[src/rtl/pipe_pkg.sv]
// Shared definitions for the execute-to-memory pipeline stage buffer.
// Widths of the optional performance counters (PIPE_STAGE_PERF_CNT_EN) live here too.
package pipe_pkg;

    localparam int DEFAULT_DATA_W = 16;
    localparam int DEFAULT_REG_W  = 4;
    localparam int STALL_CNT_W    = 16;
    localparam int DROP_CNT_W     = 8;

    typedef enum logic [1:0] {
        EMPTY = 2'd0,
        ONE   = 2'd1,
        FULL  = 2'd2
    } occ_e;

    // Packed payload: wre, wb_sel, mem_we, rs1, rs2, alu, srca, srcb, rd.
    function automatic int payload_w(input int data_w, input int reg_w);
        return 3 + 2 * reg_w + 4 * data_w;
    endfunction

endpackage

[src/rtl/pipe_slot.sv]
// One payload entry of the stage buffer: a register with load enable and synchronous reset.
module pipe_slot
    import pipe_pkg::*;
#(
    parameter int W = 8
) (
    input  logic         clk,
    input  logic         reset,
    input  logic         load,
    input  logic [W-1:0] d,
    output logic [W-1:0] q
);

    logic [W-1:0] data_d;
    logic [W-1:0] data_q;

    always_comb data_d = load ? d : data_q;

    // NOTE: reset is sampled on the clock edge only (synchronous) and wins over load.
    always_ff @(posedge clk) begin
        if (reset) data_q <= '0;
        else       data_q <= data_d;
    end

    assign q = data_q;

endmodule

[src/rtl/pipe_stage_buffer.sv]
// Two-entry skid buffer between execute and memory stages with flush.
// Define PIPE_STAGE_PERF_CNT_EN to add the stall_cnt / drop_cnt performance counters.
module pipe_stage_buffer
    import pipe_pkg::*;
#(
    parameter int DATA_W = DEFAULT_DATA_W,
    parameter int REG_W  = DEFAULT_REG_W
) (
    input  logic              clk,
    input  logic              reset,
    input  logic              flush,
    input  logic              in_valid,
    output logic              in_ready,
    input  logic              in_wre,
    input  logic              in_wb_sel,
    input  logic              in_mem_we,
    input  logic [REG_W-1:0]  in_rs1,
    input  logic [REG_W-1:0]  in_rs2,
    input  logic [DATA_W-1:0] in_alu,
    input  logic [DATA_W-1:0] in_srca,
    input  logic [DATA_W-1:0] in_srcb,
    input  logic [DATA_W-1:0] in_rd,
    output logic              out_valid,
    input  logic              out_ready,
    output logic              out_wre,
    output logic              out_wb_sel,
    output logic              out_mem_we,
    output logic [REG_W-1:0]  out_rs1,
    output logic [REG_W-1:0]  out_rs2,
    output logic [DATA_W-1:0] out_alu,
    output logic [DATA_W-1:0] out_srca,
    output logic [DATA_W-1:0] out_srcb,
    output logic [DATA_W-1:0] out_rd
`ifdef PIPE_STAGE_PERF_CNT_EN
    ,
    output logic [STALL_CNT_W-1:0] stall_cnt,
    output logic [DROP_CNT_W-1:0]  drop_cnt
`endif
);

    localparam int PAY_W = payload_w(DATA_W, REG_W);

    occ_e             state_d;
    occ_e             state_q;
    logic             in_ready_d;
    logic             in_ready_q;
    logic             head_load;
    logic             skid_load;
    logic             head_from_skid;
    logic             push;
    logic             pop;
    logic [PAY_W-1:0] in_pay;
    logic [PAY_W-1:0] head_d;
    logic [PAY_W-1:0] head_q;
    logic [PAY_W-1:0] skid_q;
    logic             head_wre;
    logic             head_mem_we;

    assign in_pay = {in_wre, in_wb_sel, in_mem_we, in_rs1, in_rs2,
                     in_alu, in_srca, in_srcb, in_rd};

    assign out_valid = (state_q != EMPTY);
    assign in_ready  = in_ready_q;
    assign push      = in_valid && in_ready_q;
    assign pop       = out_valid && out_ready;

    // NOTE: every signal written here gets a default first so no latch is inferred.
    always_comb begin
        state_d        = state_q;
        head_load      = 1'b0;
        skid_load      = 1'b0;
        head_from_skid = 1'b0;
        if (flush) begin
            state_d = EMPTY;
        end else begin
            unique case (state_q)
                EMPTY: begin
                    if (push) begin
                        head_load = 1'b1;
                        state_d   = ONE;
                    end
                end
                ONE: begin
                    if (push && pop) begin
                        head_load = 1'b1;
                    end else if (push) begin
                        skid_load = 1'b1;
                        state_d   = FULL;
                    end else if (pop) begin
                        state_d = EMPTY;
                    end
                end
                FULL: begin
                    // in_ready is low here, so only a drain can happen.
                    if (pop) begin
                        head_load      = 1'b1;
                        head_from_skid = 1'b1;
                        state_d        = ONE;
                    end
                end
                default: state_d = EMPTY;
            endcase
        end
        in_ready_d = (state_d != FULL);
        head_d     = head_from_skid ? skid_q : in_pay;
    end

    // NOTE: sequential state uses non-blocking assignments so every flop samples pre-edge values.
    always_ff @(posedge clk) begin
        if (reset) begin
            state_q    <= EMPTY;
            in_ready_q <= 1'b1;
        end else begin
            state_q    <= state_d;
            in_ready_q <= in_ready_d;
        end
    end

    pipe_slot #(.W(PAY_W)) u_head (
        .clk   (clk),
        .reset (reset),
        .load  (head_load),
        .d     (head_d),
        .q     (head_q)
    );

    pipe_slot #(.W(PAY_W)) u_skid (
        .clk   (clk),
        .reset (reset),
        .load  (skid_load),
        .d     (in_pay),
        .q     (skid_q)
    );

    assign {head_wre, out_wb_sel, head_mem_we, out_rs1, out_rs2,
            out_alu, out_srca, out_srcb, out_rd} = head_q;

    // Write enables are gated into bubbles; data fields keep their last value.
    assign out_wre    = head_wre && out_valid;
    assign out_mem_we = head_mem_we && out_valid;

`ifdef PIPE_STAGE_PERF_CNT_EN
    logic [STALL_CNT_W-1:0] stall_cnt_d;
    logic [STALL_CNT_W-1:0] stall_cnt_q;
    logic [DROP_CNT_W-1:0]  drop_cnt_d;
    logic [DROP_CNT_W-1:0]  drop_cnt_q;

    always_comb begin
        stall_cnt_d = stall_cnt_q;
        drop_cnt_d  = drop_cnt_q;
        if (out_valid && !out_ready && (stall_cnt_q != '1)) stall_cnt_d = stall_cnt_q + 1'b1;
        // A flush only counts as a drop when it discards a held entry.
        if (flush && (state_q != EMPTY) && (drop_cnt_q != '1)) drop_cnt_d = drop_cnt_q + 1'b1;
    end

    always_ff @(posedge clk) begin
        if (reset) begin
            stall_cnt_q <= '0;
            drop_cnt_q  <= '0;
        end else begin
            stall_cnt_q <= stall_cnt_d;
            drop_cnt_q  <= drop_cnt_d;
        end
    end

    assign stall_cnt = stall_cnt_q;
    assign drop_cnt  = drop_cnt_q;
`endif

endmodule
[config.mk]
export PLATFORM = ihp-sg13g2
export DESIGN_NAME = pipe_stage_buffer
export DESIGN_NICKNAME = d
export VERILOG_FILES = /design/src/rtl/pipe_pkg.sv /design/src/rtl/pipe_slot.sv /design/src/rtl/pipe_stage_buffer.sv
export SDC_FILE = /design/constraint.sdc
export NUM_CORES = 1
export LEC_CHECK = 0
export BUFFER_PORTS_ARGS = -buffer_cell sg13g2_buf_2
export CAP_MARGIN = 20
export CORE_AREA = 18 18 195 198
export DETAILED_ROUTE_END_ITERATION = 6
export DIE_AREA = 0 0 213 216
export GPL_TIMING_DRIVEN = 0
export PLACE_DENSITY = 0.71
export SETUP_SLACK_MARGIN = 0.3
export SYNTH_ARGS = -nofsm -noshare
export SYNTH_HDL_FRONTEND = slang
export SYNTH_SLANG_ARGS = --single-unit
[constraint.sdc]
create_clock -name clk -period 2.34 [get_ports clk]
set_input_delay 0.234 -clock clk [delete_from_list [all_inputs] [get_ports clk]]
set_output_delay 0.234 -clock clk [all_outputs]
set_load 0.01 [all_outputs]
# After elaboration in Yosys (flattened, before gate mapping)
# Index checks and enable logic that the tools add are counted.
[op_classes]
mux = 18
reduce_logical = 7
eq_ne = 3
[op_table]
columns = ["cell", "n"]
rows = [
  ["$mux W75", 1],
  ["$mux W2", 6],
  ["$mux W1", 9],
  ["$pmux W2 S3", 1],
  ["$logic_and A1 B1 Y1", 5],
  ["$pmux W1 S3", 1],
  ["$eq A2 B1 Y1 const B", 1],
  ["$eq A2 B2 Y1 const B", 1],
  ["$logic_not A2 Y1", 1],
  ["$ne A2 B2 Y1 const B", 1],
  ["$reduce_bool A2 Y1", 1],
]
[word_totals]
in_bits = 80
out_inout_bits = 77
elab_cells = 32
register_bits = 153

# Logic depth before layout (Yosys ltp)
# Gate-level depths: netlist of run 1.
[depth]
word_depth = 8
depth_mapped = 10
ltp_nobuf = 4

# By module
# A second synthesis of run 1 with hierarchy kept.
[unflattened]
cells_unflattened = 761
hier_area_um2 = 14257.6
[by_module_without_submodules]
columns = ["mod", "cells_each", "n_inst", "area_per_inst_um2"]
rows = [
  ["pipe_slot", 326, 2, 6185.3],
  ["pipe_stage_buffer", 109, 1, 1887.0],
]

# Least setup slack after synthesis of run 1
# Ideal clock, no wire load.
[synth_path]
path_kind = "input to register"
start = "input port out_ready"
end = "register u_head.data_q[0], in the netlist u_head.q[0]"
required_ns = 2.201
stages = 10
t_arrival_ns = 1.012
n_path_buf = 6
path_slack_ns = 1.189
cell_sequence = "buf_8 -> nand3b_1 -> buf_2 -> o21ai_1 -> buf_2 -> nand2b_1 -> buf_2 -> buf_8 -> buf_8 -> a221oi_1"
[synth_between]
elab_chain_len = 5
elab_cells_between_ends = 9
cone_classes = "mux: 7; reduce/logical: 2"
[synth_lines]
columns = ["element", "line", "source"]
rows = [
  ["start: declaration", "pipe_stage_buffer.sv:24", "input logic out_ready,"],
  ["$logic_and A1 B1 Y1 (*)", "pipe_stage_buffer.sv:65", "assign pop = out_valid && out_ready;"],
  ["$logic_and A1 B1 Y1 or $mux W1 (tied branches)", "pipe_stage_buffer.sv:84, pipe_stage_buffer.sv:95", ""],
  ["$mux W1, on equally long branches", "pipe_stage_buffer.sv:84, pipe_stage_buffer.sv:76", ""],
  ["$pmux W1 S3 or $mux W1 (tied branches)", "pipe_stage_buffer.sv:76, pipe_stage_buffer.sv:73", ""],
  ["$mux W1 or $mux W75 (tied branches)", "pipe_stage_buffer.sv:73, pipe_stage_buffer.sv:105", ""],
  ["end signal: assignment", "pipe_slot.sv:22", "else data_q <= data_d;"],
  ["end: declaration", "pipe_slot.sv:15", "logic [W-1:0] data_q;"],
]
# Mark *: on every way between the ends. The rest lies on a longest branch, timed or not.
# A chain may end at the register's enable or synchronous reset.

# Worst setup path after layout of run 1
[layout_path]
start = "register state_q[1]"
end = "register u_head.data_q[44], in the netlist u_head.q[44]"
[layout_between]
elab_chain_len = 6
elab_cells_between_ends = 13
cone_classes = "eq/ne: 2; mux: 7; reduce/logical: 4"
[layout_lines]
columns = ["element", "line", "source"]
rows = [
  ["start: declaration", "pipe_stage_buffer.sv:44", "occ_e state_q;"],
  ["start signal: assignment", "pipe_stage_buffer.sv:114", "state_q <= state_d;"],
  ["$reduce_bool A2 Y1", "pipe_stage_buffer.sv:62", "assign out_valid = (state_q != EMPTY);"],
  ["$logic_and A1 B1 Y1", "pipe_stage_buffer.sv:65", ""],
  ["$logic_and A1 B1 Y1 or $mux W1 (tied branches)", "pipe_stage_buffer.sv:84, pipe_stage_buffer.sv:95", ""],
  ["$mux W1, on equally long branches", "pipe_stage_buffer.sv:84, pipe_stage_buffer.sv:76", ""],
  ["$pmux W1 S3 or $mux W1 (tied branches)", "pipe_stage_buffer.sv:76, pipe_stage_buffer.sv:73", ""],
  ["$mux W1 or $mux W75 (tied branches)", "pipe_stage_buffer.sv:73, pipe_stage_buffer.sv:105", ""],
]
# Several ways; a longest one is shown, not always the timed one.

==> flow_summary.json, run 1 <==
{
  "switching_power_mw": 1.20,
  "fin_worst_skew_ns": 0.0223,
  "crit_family": "buffers and inverters",
  "finalCritPeriodShare_pct": 73.8,
  "reg2reg_depth": 10,
  "synthTopCellsByArea": "dfrbpq_1 53%, a221oi_1 15%, buf_1 6.6%, nand2b_1 5.0%, a21oi_1 4.8%",
  "tapCellCount": 0,
  "power_frac_seq_pct": 51.9,
  "n_fill_cell": 1665,
  "max_freq_ghz": 0.579,
  "finalHoldViolCount": 0,
  "synth_cells": 861,
  "violations": "fanout limit",
  "p_leak_nw": 879,
  "max_stage_delay_ns": 0.21,
  "num_vias": 7384,
  "floorplan.core_area_um2": 31400,
  "clock_path_buffers": 3,
  "synth_largest_area_cell": "dfrbpq_1",
  "drv_cap": 0,
  "worst-path-buf-inv": 6,
  "cts_tree": "done",
  "synth_most_common_cell": "dfrbpq_1",
  "ir_drop_uv": 13800,
  "power_density_nw_per_um2": 372,
  "syn_area_um2": 14200,
  "grt_max_degree": 17,
  "die_width_um": 213,
  "status": "finished with violations",
  "min-delay-start": "in_srcb[13]",
  "gr-usage-all-layers_pct": 9.92,
  "antenna_found_initial": 0,
  "clock_latency_ns": 0.38,
  "drc": 0,
  "min_to": "u_skid.q[29]$_SDFFE_PP0P_",
  "final_layout_size_suffix_gt1_share_pct": 17.6,
  "yosys.cell_types.count": 20,
  "ys_warn_count": 1,
  "netlist.area_leader.share_pct": 52.7,
  "portBuffers": 153,
  "hp-class": "in -> reg",
  "ys_ff_latch": 153,
  "combPwrFrac_pct": 6.9,
  "grt_pass1_vias": 7715,
  "final_nets": 1396,
  "rsz0062_at_grt": "no",
  "cp-start-kind": "flop",
  "io_pins": 157,
  "switching_share_pct": 16.9,
  "wire_per_inst_um": 26.1,
  "dieArea_um2": 46000,
  "numCtsBuffers": 49,
  "p_int_mw": 5.92,
  "cts.clk_slew.worst_paths_ns": 0.03,
  "maxSlewHeadroom_pct": 89.1,
  "wirelength_um": 34400,
  "diodes": 0,
  "cts.sinks": 153,
  "slew_viol_final": 0,
  "place_hpwl_um": 26800,
  "gp_congestion": 0.491,
  "worstReg2RegEnd": "u_head.q[44]$_SDFFE_PP0P_",
  "reg2reg_setup_slack_ns": 0.61,
  "finalCriticalPeriod_ns": 1.73,
  "worstPathCellList": "nand3b_1, o21ai_1, buf_2, nand2b_1, buf_2, buf_8, buf_1, buf_8, buf_1, a221oi_1",
  "cp.required_ns": 2.55,
  "setup_tns_ns": 0,
  "first_pass_iters": 5,
  "rows": 47,
  "clockRootBuffer": "buf_8",
  "viasPerCell": 5.59,
  "tightest_slew_ns": 0.274,
  "utilization_pct": 60.9,
  "postCtsSetupRepairBufs": 0,
  "antenna_left": 0,
  "whs_path_depth": 3,
  "clkPwrFrac_pct": 41.2,
  "ys.flop_type": "dfrbpq_1",
  "critPathCaptureType": "flop",
  "multi_input_area_um2": 4950,
  "grt-ovfl-total": 0,
  "h-tree-depth": 5,
  "initial_core_util_pct": 45.3,
  "finalPower_mw": 7.12,
  "die_h_um": 216,
  "netlist_top_cells_count": "153 x dfrbpq_1, 150 x a221oi_1, 129 x buf_1",
  "finalSetupViolCount": 0,
  "ys_seq_area_share_pct": 52.7,
  "grt_pass1_wl_um": 52800,
  "syn2layout_area_growth_pct": 34.6,
  "crit_slowest_cell": "dfrbpq_1",
  "syn_area_per_cell_um2": 16.5,
  "initialDrtViolationCount": 441,
  "drv_fanout": 1,
  "crit_type": "reg -> reg",
  "r2r_start": "state_q[1]$_SDFF_PP0_",
  "cp_max_fo": 8,
  "seqCellArea_um2": 7500,
  "cp_data_arrival_time_ns": 1.94
}
## per-stage QoR
stage	worst slack (ns)	instance area, µm²	hold slack (ns)	cells
2_1_floorplan	1.19	15300	0.279	1013
3_3_place_gp	0.971	16700	0.291	1166
3_5_place_dp	0.565	17300	0.291	1247
4_1_cts	0.606	18800	0.0160	1303
5_1_grt	0.443	19100	0.00212	1321
6_report	0.614	19100	0.0376	1321
## cells in the final DEF, fill, tap and decap left out, drive strengths merged
cell,netlist,routed
a21o,1,1
a21oi,75,75
a221oi,150,150
a22oi,1,1
and2,75,75
buf,160,443
dfrbpq,153,153
dlygate4sd3,0,18
inv,78,85
mux2,1,1
nand2,76,76
nand2b,78,78
nand3b,2,2
nor2,4,4
nor2b,3,3
nor3,1,1
nor4,1,1
o21ai,1,1
tiehi,1,153
## layer usage
metal	up-vias	share of wire (%)	global-route usage [%]	routed length (µm)
Metal5	-	0.017	0	6
Metal4	4	3.0	0.282	1030
Metal3	190	43	15.5	14800
Metal2	3359	54	24.8	18600
Metal1	3831	-	-	-
## worst reg2reg max path, stage delays in order, from the launching register on
cell and delay [ns]:
dfrbpq_1 0.21, nand3b_1 0.17, o21ai_1 0.13, buf_2 0.12, nand2b_1 0.07, buf_2 0.10, buf_8 0.09, buf_1 0.21
buf_8 0.14, buf_1 0.16, a221oi_1 0.20
## kinds of logic after synthesis
family,share of synthesized area (%)
AO/OA/AOI/OAI,20.3
buffers and inverters,12.4
AND/OR/NAND/NOR,14.4
multiplexers,0.128
flip-flops,52.7
other,0.0511
## registers in the layout, indices dropped and copies added (netlist names)
signal,flops
u_head.q,75
u_skid.q,75
state_q,2
in_ready,1
## worst max path at each step
stage	startpoint	endpoint	slack, ns	depth (start not counted)
final	state_q[1]$_SDFF_PP0_	u_head.q[44]$_SDFFE_PP0P_	0.61	10
after floorplan	out_ready	u_head.q[0]$_SDFFE_PP0P_	1.19	10
after CTS	state_q[1]$_SDFF_PP0_	u_skid.q[40]$_SDFFE_PP0P_	0.61	9
after detailed placement	in_valid	u_skid.q[40]$_SDFFE_PP0P_	0.57	10
after global routing	state_q[1]$_SDFF_PP0_	u_head.q[44]$_SDFFE_PP0P_	0.44	10
after global placement	flush	u_head.q[26]$_SDFFE_PP0P_	0.97	5
## timing repair
item | CTS | global route
endpoints found under the hold margin | 0 | 18
hold buffers | 0 | 18
resized for setup | 0 | 0
## power groups by stage
stage	Clock [mW]	Combinational, mW	Sequential [mW]
global placement	0	0.438	3.72
CTS	2.96	0.473	3.69
finish	2.94	0.493	3.69
detailed placement	0	0.469	3.72
global route	3.10	0.546	3.70
floorplan	0	0.253	3.71
## cell type report
cell class                      instances  share of cell area, %
Buffer                                160                   6.97
Sequential cell                       153                   39.2
Inverter                               78                   2.22
Timing Repair Buffer                  252                   11.9
Clock inverter                          7                  0.199
Multi-Input combinational cell        469                   25.9
Tie cell                              153                   5.81
Clock buffer                           49                   7.86
Power figures use the tool's default switching activity.
==> run 2, diff against run 1 <==
clock period = 1.6 ns   (was 2.34 ns; I/O delays follow)
==> run 2 against run 1 <==
Compared with the run above: total power is 50% higher; sequential power is 46% higher; fmax rose by 19%; the run still ends with fanout limit unresolved; via count grew 9.7%; setup slack worse by 0.47 ns; non-clock buffer count rose by 101; first-iteration DRC count rose by 22%; flip-flop and latch count did not move; critical path depth is 2 higher; critical path type unchanged; clock skew down 0.013 ns; combinational power grew 100%; die area unchanged.
==> flow_summary.json, run 2 (synthesis results as in run 1) <==
{
  "final_common_cell": "buf_1",
  "grt-ovfl-total": 0,
  "crit_slowest_cell": "dfrbpq_2",
  "power_density_nw_per_um2": 470,
  "wl_metal4_um": 1320,
  "finalSetupViolCount": 0,
  "syn2layout_area_growth_pct": 60.5,
  "cts_tree": "done",
  "initial_core_util_pct": 45.3,
  "switching_share_pct": 17.2,
  "crit_top_cell": "buf_16",
  "cts.sinks": 153,
  "clkPwrFrac_pct": 40.3,
  "maxSlewHeadroom_pct": 89.0,
  "gr-usage-all-layers_pct": 10.3,
  "layout_common_cells": "188 x buf_1, 177 x buf_2, 153 x tiehi",
  "wl_metal3_um": 15900,
  "placed_cell_area_um2": 17300,
  "portBuffers": 153,
  "drv_fanout": 1,
  "finalCriticalPeriod_ns": 1.45,
  "worst-path-buf-inv": 8,
  "ir_drop_uv": 14300,
  "rsz0062_at_grt": "yes",
  "grt_pass1_wl_um": 55500,
  "viasPerCell": 5.70,
  "tapCellCount": 0,
  "wire_per_inst_um": 27.2,
  "max_stage_delay_ns": 0.20,
  "worstSetupStartpoint": "state_q[1]$_SDFF_PP0_",
  "finalCritPeriodShare_pct": 90.9,
  "cp_max_fo": 8,
  "first_pass_iters": 5,
  "cp_data_arrival_time_ns": 1.70,
  "hp-class": "in -> reg",
  "violations": "fanout limit",
  "place_hpwl_um": 26800,
  "gp_congestion": 0.491,
  "antenna_found_initial": 0,
  "slew_viol_final": 0,
  "numCtsBuffers": 49,
  "status": "finished with violations",
  "combPwrFrac_pct": 9.3,
  "clock_latency_ns": 0.38,
  "clock_path_buffers": 3,
  "floorplan.core_area_um2": 31400,
  "finalHoldViolCount": 0,
  "crit_type": "reg -> reg",
  "h-tree-depth": 5,
  "dieArea_um2": 46000,
  "wl_metal2_um": 21400,
  "p_int_mw": 8.87,
  "fin_worst_skew_ns": 0.00966,
  "tightest_slew_ns": 0.276,
  "power_frac_seq_pct": 50.4,
  "rows": 47,
  "cts.clk_slew.worst_paths_ns": 0.03,
  "antenna_left": 0,
  "reg2reg_setup_slack_ns": 0.15,
  "stdcell_area_um2": 22800,
  "crit_family": "buffers and inverters",
  "io_pins": 157,
  "die_width_um": 213,
  "drc": 0,
  "grt_max_degree": 17,
  "final_nets": 1497,
  "r2r_start": "state_q[1]$_SDFF_PP0_",
  "die_h_um": 216,
  "p_leak_nw": 775,
  "cp-start-kind": "flop",
  "num_vias": 8099,
  "clockRootBuffer": "buf_8",
  "initialDrtViolationCount": 538,
  "holdWs_ns": 0.112,
  "drv_cap": 0,
  "cp.required_ns": 1.85,
  "diodes": 0,
  "grt_pass1_vias": 8140,
  "critPathCaptureType": "flop",
  "switching_power_mw": 1.84,
  "final_layout_size_suffix_gt1_share_pct": 26.0,
  "min-delay-start": "out_ready",
  "worstPathCellList": "nand3b_1, buf_1, buf_1, nor4_2, buf_4, buf_8, buf_16, buf_16, buf_16, buf_16, nand2b_1, a21oi_2",
  "wirelength_um": 38600,
  "max_freq_ghz": 0.688
}
==> run 2: layer usage <==
metal / vias up / part of all wire (%) / global-route usage, %
Metal3: 246 / 41 / 15.8
Metal2: 3803 / 55 / 26.4
Metal4: 0 / 3.4 / 0.169
Metal1: 4050 / - / -
Metal5: - / 0 / 0
==> run 2: cell type report <==
class	count	area [µm²]
repair buffers	353	4940
clock buffers	49	1500
flip-flops and latches	153	7500
fillers	1306	8580
tie cells	153	1110
inverters	78	425
clock inverters	7	38.1
plain buffers	160	2020
multi-input cells	469	5270
==> run 2: path summary, 6_finish.rpt <==
| check | to | cells after the start |
|---|---|---|
| hold reg to reg | u_skid.q[55]$_SDFFE_PP0P_ | 2 |
| setup reg to reg | u_skid.q[4]$_SDFFE_PP0P_ | 12 |
| setup / recovery | u_skid.q[4]$_SDFFE_PP0P_ | 12 |
| hold / removal | state_q[0]$_SDFF_PP0_ | 4 |
==> run 2: worst register-to-register path: stages, from the launching register on <==
cell and delay, ns:
dfrbpq_2 0.20, nand3b_1 0.15, buf_1 0.10, buf_1 0.07, nor4_2 0.11, buf_4 0.16
buf_8 0.08, buf_16 0.08, buf_16 0.08, buf_16 0.06, buf_16 0.07, nand2b_1 0.09
a21oi_2 0.07
==> run 2: power groups by stage <==
stage	registers (mW)	logic (mW)	clock network, mW
after global routing	5.41	1.08	4.53
after detailed placement	5.44	0.686	0
after floorplan	5.43	0.371	0
after global placement	5.44	0.641	0
after CTS	5.40	0.857	4.33
final	5.40	0.996	4.31
==> run 2: through the flow <==
stage          worst slack [ns]  utilization, %  instances  power [mW]  TNS (ns)
2_1_floorplan             0.509               -       1013        5.80         0
3_3_place_gp              0.305            53.2       1166        6.08         0
3_5_place_dp             -0.113            55.1       1247        6.13     -5.92
4_1_cts                   0.249            65.6       1390        10.6         0
5_1_grt                  0.0577            72.7       1422        11.0         0
6_report                  0.146            72.7       1422        10.7         0
==> run 2: repair_timing <==
| action | CTS | global route |
|---|---|---|
| hold endpoints to repair | 75 | 0 |
| pin swaps | 23 | 112 |
| gates cloned | 0 | 0 |
| hold buffers | 75 | 0 |
| setup endpoints to repair | 140 | 140 |
| setup buffers | 12 | 32 |
| resized for setup | 83 | 186 |
